File: config.mk
export PLATFORM = asap7
export DESIGN_NAME = frv_pipeline_decode_pc
export DESIGN_NICKNAME = d
export VERILOG_FILES = /design/src/rtl/frv_pipeline_decode_pc_pkg.sv /design/src/rtl/frv_pipeline_decode_pc_skid_fifo2.sv /design/src/rtl/frv_pipeline_decode_pc.sv
export SDC_FILE = /design/constraint.sdc
export NUM_CORES = 1
export LEC_CHECK = 0
export BUFFER_PORTS_ARGS = -buffer_cell BUFx2_ASAP7_75t_R
export CAP_MARGIN = 20
export CORE_ASPECT_RATIO = 0.7
export CORE_MARGIN = 2.5
export CORE_UTILIZATION = 40
export CORNER = TC
export DETAILED_ROUTE_END_ITERATION = 10
export MAX_ROUTING_LAYER = M5
export SYNTH_ARGS = -nofsm -noshare
export SYNTH_HDL_FRONTEND = slang
export SYNTH_SLANG_ARGS = --single-unit
File: constraint.sdc
# times in ps, capacitances in fF
create_clock -name g_clk -period 920 [get_ports g_clk]
set_clock_uncertainty 20 [all_clocks]
set_input_delay 92 -clock g_clk [delete_from_list [all_inputs] [get_ports g_clk]]
set_output_delay 92 -clock g_clk [all_outputs]
set_load 2 [all_outputs]
File: src/rtl/frv_pipeline_decode_pc_pkg.sv
// Shared constants for the decode-side PC tracker: fault codes and
// instruction length-decode patterns.
package frv_pipeline_decode_pc_pkg;

   localparam int XL = 31;

   localparam logic [1:0] FAULT_NONE  = 2'b00;
   localparam logic [1:0] FAULT_FETCH = 2'b01;
   localparam logic [1:0] FAULT_LEN   = 2'b10;

   localparam logic [1:0] OPC_LEN32 = 2'b11;
   localparam logic [4:0] OPC_LEN48 = 5'b11111;

   // A fetch bus error outranks an unsupported-length encoding.
   function automatic logic [1:0] classify_fault(input logic [4:0] opc, input logic bus_err);
      if (bus_err)
         return FAULT_FETCH;
      else if (opc == OPC_LEN48)
         return FAULT_LEN;
      else
         return FAULT_NONE;
   endfunction

endpackage

File: src/rtl/frv_pipeline_decode_pc_skid_fifo2.sv
// Two-entry FIFO with flush and a registered full flag, used as the skid
// buffer between fetch and decode.
module frv_pipeline_decode_pc_skid_fifo2 #(
   parameter int WIDTH = 8
)(
   input  logic             g_clk,
   input  logic             g_reset,
   input  logic             push,
   input  logic             pop,
   input  logic             flush,
   input  logic [WIDTH-1:0] wdata,
   output logic [WIDTH-1:0] rdata,
   output logic [1:0]       count,
   output logic             full
);

   logic [WIDTH-1:0] mem [2];
   logic             wr_ptr;
   logic             rd_ptr;
   logic [1:0]       next_count;

   always_comb begin
      next_count = count;
      if (flush)
         next_count = 2'd0;
      else if (push && !pop)
         next_count = count + 2'd1;
      else if (pop && !push)
         next_count = count - 2'd1;
   end

   always_ff @(posedge g_clk or posedge g_reset) begin
      if (g_reset) begin
         count  <= 2'd0;
         full   <= 1'b0;
         wr_ptr <= 1'b0;
         rd_ptr <= 1'b0;
      end else begin
         count <= next_count;
         full  <= (next_count == 2'd2);
         if (flush) begin
            wr_ptr <= 1'b0;
            rd_ptr <= 1'b0;
         end else begin
            if (push) wr_ptr <= ~wr_ptr;
            if (pop)  rd_ptr <= ~rd_ptr;
         end
      end
   end

   // Storage needs no reset: an empty FIFO masks it at the output.
   always_ff @(posedge g_clk) begin
      if (push && !flush)
         mem[wr_ptr] <= wdata;
   end

   assign rdata = (count != 2'd0) ? mem[rd_ptr] : '0;

endmodule

File: src/rtl/frv_pipeline_decode_pc.sv
// Decode front end: tracks the PC of each fetched instruction, classifies
// its length/fault and buffers it towards the s2 stage.
module frv_pipeline_decode_pc
   import frv_pipeline_decode_pc_pkg::*;
#(
   parameter int              XLEN               = 32,
   parameter logic [XLEN-1:0] FRV_PC_RESET_VALUE = 32'h8000_0000
)(
   input  logic            g_clk,
   input  logic            g_reset,
   input  logic            cf_req,
   input  logic            cf_ack,
   input  logic [XLEN-1:0] cf_target,
   input  logic            s1_valid,
   input  logic [XLEN-1:0] s1_data,
   input  logic            s1_error,
   output logic            s1_busy,
   output logic            s2_valid,
   input  logic            s2_busy,
   output logic [XLEN-1:0] s2_instr,
   output logic [XLEN-1:0] s2_pc,
   output logic [XLEN-1:0] s2_npc,
   output logic            s2_size,
   output logic [1:0]      s2_fault
);

   localparam int EW = 3*XLEN + 3;

   logic            cf_event;
   logic            accept;
   logic            push;
   logic            pop;
   logic            size;
   logic [1:0]      fault;
   logic [XLEN-1:0] instr;
   logic [XLEN-1:0] pc_q;
   logic [XLEN-1:0] npc;
   logic [EW-1:0]   wdata;
   logic [EW-1:0]   rdata;
   logic [1:0]      count;

   assign cf_event = cf_req && cf_ack;
   assign accept   = s1_valid && !s1_busy;
   assign pop      = s2_valid && !s2_busy;
   // A control-flow change drops the instruction arriving alongside it.
   assign push     = accept && !cf_event;

   assign size  = (s1_data[1:0] == OPC_LEN32);
   assign fault = classify_fault(s1_data[4:0], s1_error);
   assign instr = size ? s1_data : {{(XLEN-16){1'b0}}, s1_data[15:0]};
   assign npc   = pc_q + (size ? XLEN'(4) : XLEN'(2));

   always_ff @(posedge g_clk or posedge g_reset) begin
      if (g_reset)
         pc_q <= FRV_PC_RESET_VALUE;
      else if (cf_event)
         pc_q <= {cf_target[XLEN-1:1], 1'b0};
      else if (accept)
         pc_q <= npc;
   end

   assign wdata = {instr, pc_q, npc, size, fault};

   frv_pipeline_decode_pc_skid_fifo2 #(
      .WIDTH (EW)
   ) u_fifo (
      .g_clk   (g_clk),
      .g_reset (g_reset),
      .push    (push),
      .pop     (pop),
      .flush   (cf_event),
      .wdata   (wdata),
      .rdata   (rdata),
      .count   (count),
      .full    (s1_busy)
   );

   assign s2_valid = (count != 2'd0);
   assign {s2_instr, s2_pc, s2_npc, s2_size, s2_fault} = rdata;

endmodule

; ---- After elaboration in Yosys (flattened, before gate mapping)
; Memories as Yosys holds them, arrays and structs flattened.
; Cells that the tools add are included.
[op_classes]
addsub = 3
eq_ne = 3
muxes = 16
bitwise_logic = 2
n_reduce_logical = 16
[op_table]
columns = cell, count
row1 = two-way mux 99 bit, 1
row2 = two-way mux 32 bit, 3
row3 = adder 32 x 3 -> 32 bit, 1
row4 = two-way mux 2 bit, 5
row5 = nonzero test 2 bit, 4
row6 = logical AND 1 bit, 7
row7 = two-way mux 1 bit, 6
row8 = "== test 5 bit, second input constant", 1
row9 = zero test 1 bit, 5
row10 = "== test 2 bit, second input constant", 2
row11 = two-way mux 3 bit, 1
row12 = "adder 2 x 1 -> 2 bit, second input constant", 1
row13 = NOT 1 bit, 2
row14 = "subtractor 2 x 1 -> 2 bit, second input constant", 1
[totals]
register_bits = 37
ram_bits = 198
input_bits = 71
out_inout_bits = 101
wordCells = 46
memories = 1
[memory_table]
columns = name, words, word_bits, rd, rd_ports_with_merged_regs, write_ports, line_no
row1 = u_fifo.mem, 2, 99, 1, 0, 1, frv_pipeline_decode_pc_skid_fifo2.sv:17  ; logic [WIDTH-1:0] mem [2];

; ---- Depth between registers and ports, before layout
[depth]
depth_word = 9
depth_mapped = 8
ltp_nobuf = 5

; ---- Hierarchy
; From an unflattened synthesis, not the netlist that was laid out.
[hier_totals]
cells_unflattened = 1314
hier_area_um2 = 169.755
[modules_own_cells]
columns = mod, n_inst, cells_each, area_each_um2, seq_area_each_um2
row1 = frv_pipeline_decode_pc_skid_fifo2, 1, 1003, 130.214, 59.632
row2 = frv_pipeline_decode_pc, 1, 311, 39.541, 11.751

; ---- Least setup slack after synthesis
; Ideal clock, no wire load.
[synth_path]
path_type = register -> register
startpoint = register pc_q[12]
endpoint = register pc_q[27]
setup_time_ps = 28.5
arrival_ps = 298.6
t_required_ps = 871.5
path_slack_ps = 572.9
path_stages_with_launch = 8
path_buffers = 2
synth_period_minus_slack_ps = 347.1
cell_sequence = DFFASRHQNx1 OR4x1 OR3x1 BUFx6f OR3x1 BUFx4f OR5x1 NAND3x1
[synth_via]
elab_chain_cells = 3
[synth_rtl]
columns = element, line_no
row1 = "start, declared", frv_pipeline_decode_pc.sv:36  ; logic [XLEN-1:0] pc_q;
row2 = "start signal, assigned", frv_pipeline_decode_pc.sv:57  ; pc_q <= {cf_target[XLEN-1:1], 1'b0};
row3 = "start signal, assigned", frv_pipeline_decode_pc.sv:59  ; pc_q <= npc;
row4 = adder 32 x 3 -> 32 bit, frv_pipeline_decode_pc.sv:51  ; assign npc = pc_q + (size ? XLEN'(4) : XLEN'(2));
row5 = two-way mux 32 bit, frv_pipeline_decode_pc.sv:58  ; else if (accept)
row6 = two-way mux 32 bit, frv_pipeline_decode_pc.sv:56  ; else if (cf_event)
; Every way passes these cells. The select of a mux whose other input is x is not followed.
; A chain may end at the register's enable or synchronous reset.

; ---- Worst setup path after layout
[layout_path]
startpoint = register u_fifo.rd_ptr
endpoint = output s2_pc[18]
[layout_via]
elab_chain_cells = 2
[layout_rtl]
columns = element, line_no
row1 = "start, declared", frv_pipeline_decode_pc_skid_fifo2.sv:19  ; logic rd_ptr;
row2 = "start signal, assigned", frv_pipeline_decode_pc_skid_fifo2.sv:46  ; if (pop) rd_ptr <= ~rd_ptr;
row3 = memory (2 x 99 bit), -
row4 = two-way mux 99 bit, frv_pipeline_decode_pc_skid_fifo2.sv:57  ; assign rdata = (count != 2'd0) ? mem[rd_ptr] : '0;
row5 = "end, declared", frv_pipeline_decode_pc.sv:21  ; output logic [XLEN-1:0] s2_pc,
; Every way passes these cells.

==> results.sh <==
export IMPL_die_w_um=29.4
export IMPL_cts_sinks=230
export IMPL_netlist_area_um2=166
export IMPL_ys_seq_area_share_pct=42.2
export IMPL_m4_usage_pct=2.54
export IMPL_holdCritPathClass="input port to register"
export IMPL_ant_nets=0
export IMPL_synth_xor_area_share_pct=3.38
export IMPL_coreArea_um2=407
export IMPL_min_path_cells=2
export IMPL_htree_levels=1
export IMPL_vias=11500
export IMPL_rrSetupSlack_ps=440
export IMPL_synth_seq_cells=230
export IMPL_crit_path_end_kind="primary output"
export IMPL_seq_area_um2=70.2
export IMPL_synth_comb_area_leader="compound AO/OA/AOI/OAI gates"
export IMPL_grt_overflow_total=0
export IMPL_vias_per_cell=7.48
export IMPL_r2r_start="pc_q[4]"
export IMPL_cts_tree="done"
export IMPL_swShare_pct=34.0
export IMPL_fin_area_um2=182
export IMPL_final_hold_viol_count=0
export IMPL_worst_pin_slew_ps=325
export IMPL_antenna_cells=0
export IMPL_min_to="u_fifo.mem[0][79]"
export IMPL_tns_ps=0
export IMPL_top_usage_layer="M2"
export IMPL_use_m3_pct=13.4
export IMPL_power_frac_clock_pct=15.9
export IMPL_fmax_mhz=1960
export IMPL_cts_resized=0
export IMPL_numPortBuffers=168
export IMPL_firstDrtPassIters=4
export IMPL_die_y_um=22.1
export IMPL_period_share_pct=55.4
export IMPL_synth_adder_area_share_pct=0
export IMPL_rsz0062_at_grt="no"
export IMPL_power_total_mw=1.43
export IMPL_dp_hpwl_um=2670
export IMPL_holdBufCountCts=0
export IMPL_post_dp_cell_area_um2=176
export IMPL_grt_pass1_wl_um=5940
export IMPL_drv_cap=0
export IMPL_synthToLayoutAreaGrowth_pct=9.39
export IMPL_pwr_share_seq_pct=40.9
export IMPL_dieArea_um2=648
export IMPL_synth_compound_area_share_pct=23.5
export IMPL_yosys_warnings=1
export IMPL_nFillCells=2086
export IMPL_multiInputGateArea_um2=81.5
export IMPL_synth_cell_types=37
export IMPL_drt_iter0_drc=367
export IMPL_cts_root_buf="BUFx8"
export IMPL_synth_avg_cell_area_um2=0.129
export IMPL_cp_arrival_ps=398
export IMPL_wirelength_um=4000
export IMPL_syn_inst=1284
export IMPL_final_nets=1475
export IMPL_cp_max_fo=144
export IMPL_failed_checks="max-slew violations"
export IMPL_place_congestion=0.581
export IMPL_cp_data_required_time_ps=808
export IMPL_r2r_end="pc_q[27]"
export IMPL_yosys_area_share_simple_pct=22.1
export IMPL_maxSlewHeadroom_pct=-1.63
export IMPL_ios=172
export IMPL_p_sw_uw=488
export IMPL_power_leakage_nw=148
export IMPL_grt_max_degree=145
export IMPL_drive_above_1_share_pct=36.1
export IMPL_layout_min_cycle_time_ps=510
export IMPL_ctsLongestPathBuffers=3
export IMPL_clkSlewWorstSetupHoldPaths_ps=17
export IMPL_crit_type="register to primary output"
export IMPL_utilization_pct=44.7
export IMPL_dp_cells=1512
export IMPL_min_from="s1_data[12]"
export IMPL_grt_use_total_pct=9.35
export IMPL_grt_pass1_vias=10200
export IMPL_slew_violations=18
export IMPL_numCtsBuffers=14
export IMPL_finalSetupViolCount=0
export IMPL_status="finished with violations"
export IMPL_clkLatencyLatePin_ps=85
export IMPL_reg2reg_depth=5
export IMPL_cellPowerDensity_nw_per_um2=7890
export IMPL_initial_core_util_pct=40.9
export IMPL_post_cts_setup_buffers=0
export IMPL_drc_errors=0
export IMPL_wire_per_inst_um=2.61
export IMPL_grt_use_m2_pct=17.1
export IMPL_final_cells=1536
export IMPL_critPathLaunchType="register"
export IMPL_p_comb_share_pct=43.2
export IMPL_internal_power_uw=946
export IMPL_peakVddDrop_mv=3.03
export IMPL_rows=62
-- power by group through the flow --
stage | clock network (mW) | logic, mW | registers (mW)
after floorplan | 0 | 0.504 | 0.584
after global placement | 0 | 0.622 | 0.597
after detailed placement | 0 | 0.623 | 0.598
after CTS | 0.232 | 0.626 | 0.588
after global routing | 0.241 | 0.658 | 0.593
final | 0.229 | 0.620 | 0.587
-- worst max-delay path, stage by stage (launching register included) --
cell,delay (ps)
DFFASRHQNx1,65
BUFx10,45
NAND2x1,53
OA211x2,33
BUFx2,25
-- cells in the mapped netlist, drive strengths merged --
| library cell | number | area, um2 |
|---|---|---|
| AND2 | 89 | 7.79 |
| AND3 | 37 | 3.24 |
| AND4 | 1 | 0.102 |
| AND5 | 1 | 0.117 |
| AO21 | 141 | 12.3 |
| AO211 | 1 | 0.233 |
| AO22 | 12 | 1.57 |
| AO221 | 1 | 0.146 |
| AO222 | 3 | 0.525 |
| AO31 | 8 | 1.87 |
| AO32 | 7 | 0.816 |
| AOI21 | 16 | 1.87 |
| AOI22 | 1 | 0.146 |
| BUF | 113 | 8.82 |
| DFFASRHQN | 36 | 13.6 |
| DFFHQN | 194 | 56.6 |
| INV | 127 | 5.55 |
| NAND2 | 158 | 13.8 |
| NAND3 | 1 | 0.160 |
| NOR2 | 62 | 5.42 |
| NOR3 | 1 | 0.160 |
| OA21 | 62 | 6.33 |
| OA211 | 101 | 11.8 |
| OAI21 | 13 | 1.52 |
| OR2 | 5 | 0.525 |
| OR3 | 26 | 2.27 |
| OR4 | 24 | 2.46 |
| OR5 | 6 | 0.700 |
| TIEHI | 1 | 0.0437 |
| TIELO | 1 | 0.0437 |
| XNOR2 | 11 | 1.76 |
| XOR2 | 24 | 3.85 |
-- layout make-up --
type	instances	share of cell area [%]
clock inverter	2	0.0882
inverter	127	3.06
timing repair buffer	181	7.52
multi-input combinational	812	44.8
tie	38	0.914
tap	124	1.99
clock buffer	22	2.97
sequential	230	38.6
-- sequential cells by signal (all words and copies together) (netlist names) --
name and cells:
u_fifo.count 2, u_fifo.full 1, u_fifo.wr_ptr 1, pc_q 31, u_fifo.mem 194, u_fifo.rd_ptr 1
-- cells in the final DEF, fill, tap and decap left out, drive strengths merged --
master,Yosys,final
BUF,113,203
DFFASRHQN,36,36
XOR2,24,24
AOI21,16,16
OR2,5,5
OA21,62,62
AND5,1,1
AO222,3,3
DFFHQN,194,194
AO211,1,1
AO31,8,8
AND3,37,37
XNOR2,11,11
AO221,1,1
INV,127,129
OR3,26,26
OR4,24,24
NAND3,1,1
NAND2,158,158
AOI22,1,1
AND2,89,89
AO32,7,7
OAI21,13,13
NOR2,62,62
NOR3,1,1
AND4,1,1
AO21,141,141
TIEHI,1,36
OR5,6,6
OA211,101,101
TIELO,1,2
AO22,12,12
-- layer usage --
| metal | share of wire (%) | routed length (um) |
|---|---|---|
| M5 | 5.3 | 214 |
| M2 | 42 | 1690 |
| M3 | 44 | 1750 |
| M6 | 0 | 0 |
| M4 | 8.7 | 350 |
| M7 | 0 | 0 |
-- worst max-delay path by stage --
stage	endpoint	start	slack, ps	cells past startpoint
6_report	s2_pc[18]	u_fifo.rd_ptr	410	4
4_1_cts	u_fifo.mem[0][31]	cf_req	450	7
3_3_place_gp	u_fifo.mem[0][31]	cf_req	361	7
2_1_floorplan	pc_q[27]	pc_q[12]	573	7
5_1_grt	s2_pc[23]	u_fifo.rd_ptr	416	4
3_5_place_dp	u_fifo.mem[0][31]	cf_req	359	7
-- cells by family (layout without fill, tap and decap cells) --
family                 count (synthesis)  count (layout)
other                                  2              38
AND/OR/NAND/NOR                      411             411
buffers and inverters                240             332
XOR/XNOR                              35              35
flip-flops                           230             230
AO/OA/AOI/OAI                        366             366
-- metrics by stage --
stage               hold slack [ps]  worst slack (ps)
floorplan                      32.1               573
global placement               33.4               361
detailed placement             33.8               359
CTS                            6.27               450
global route                   4.48               416
finish                         9.40               410
Power figures use the tool's default switching activity.
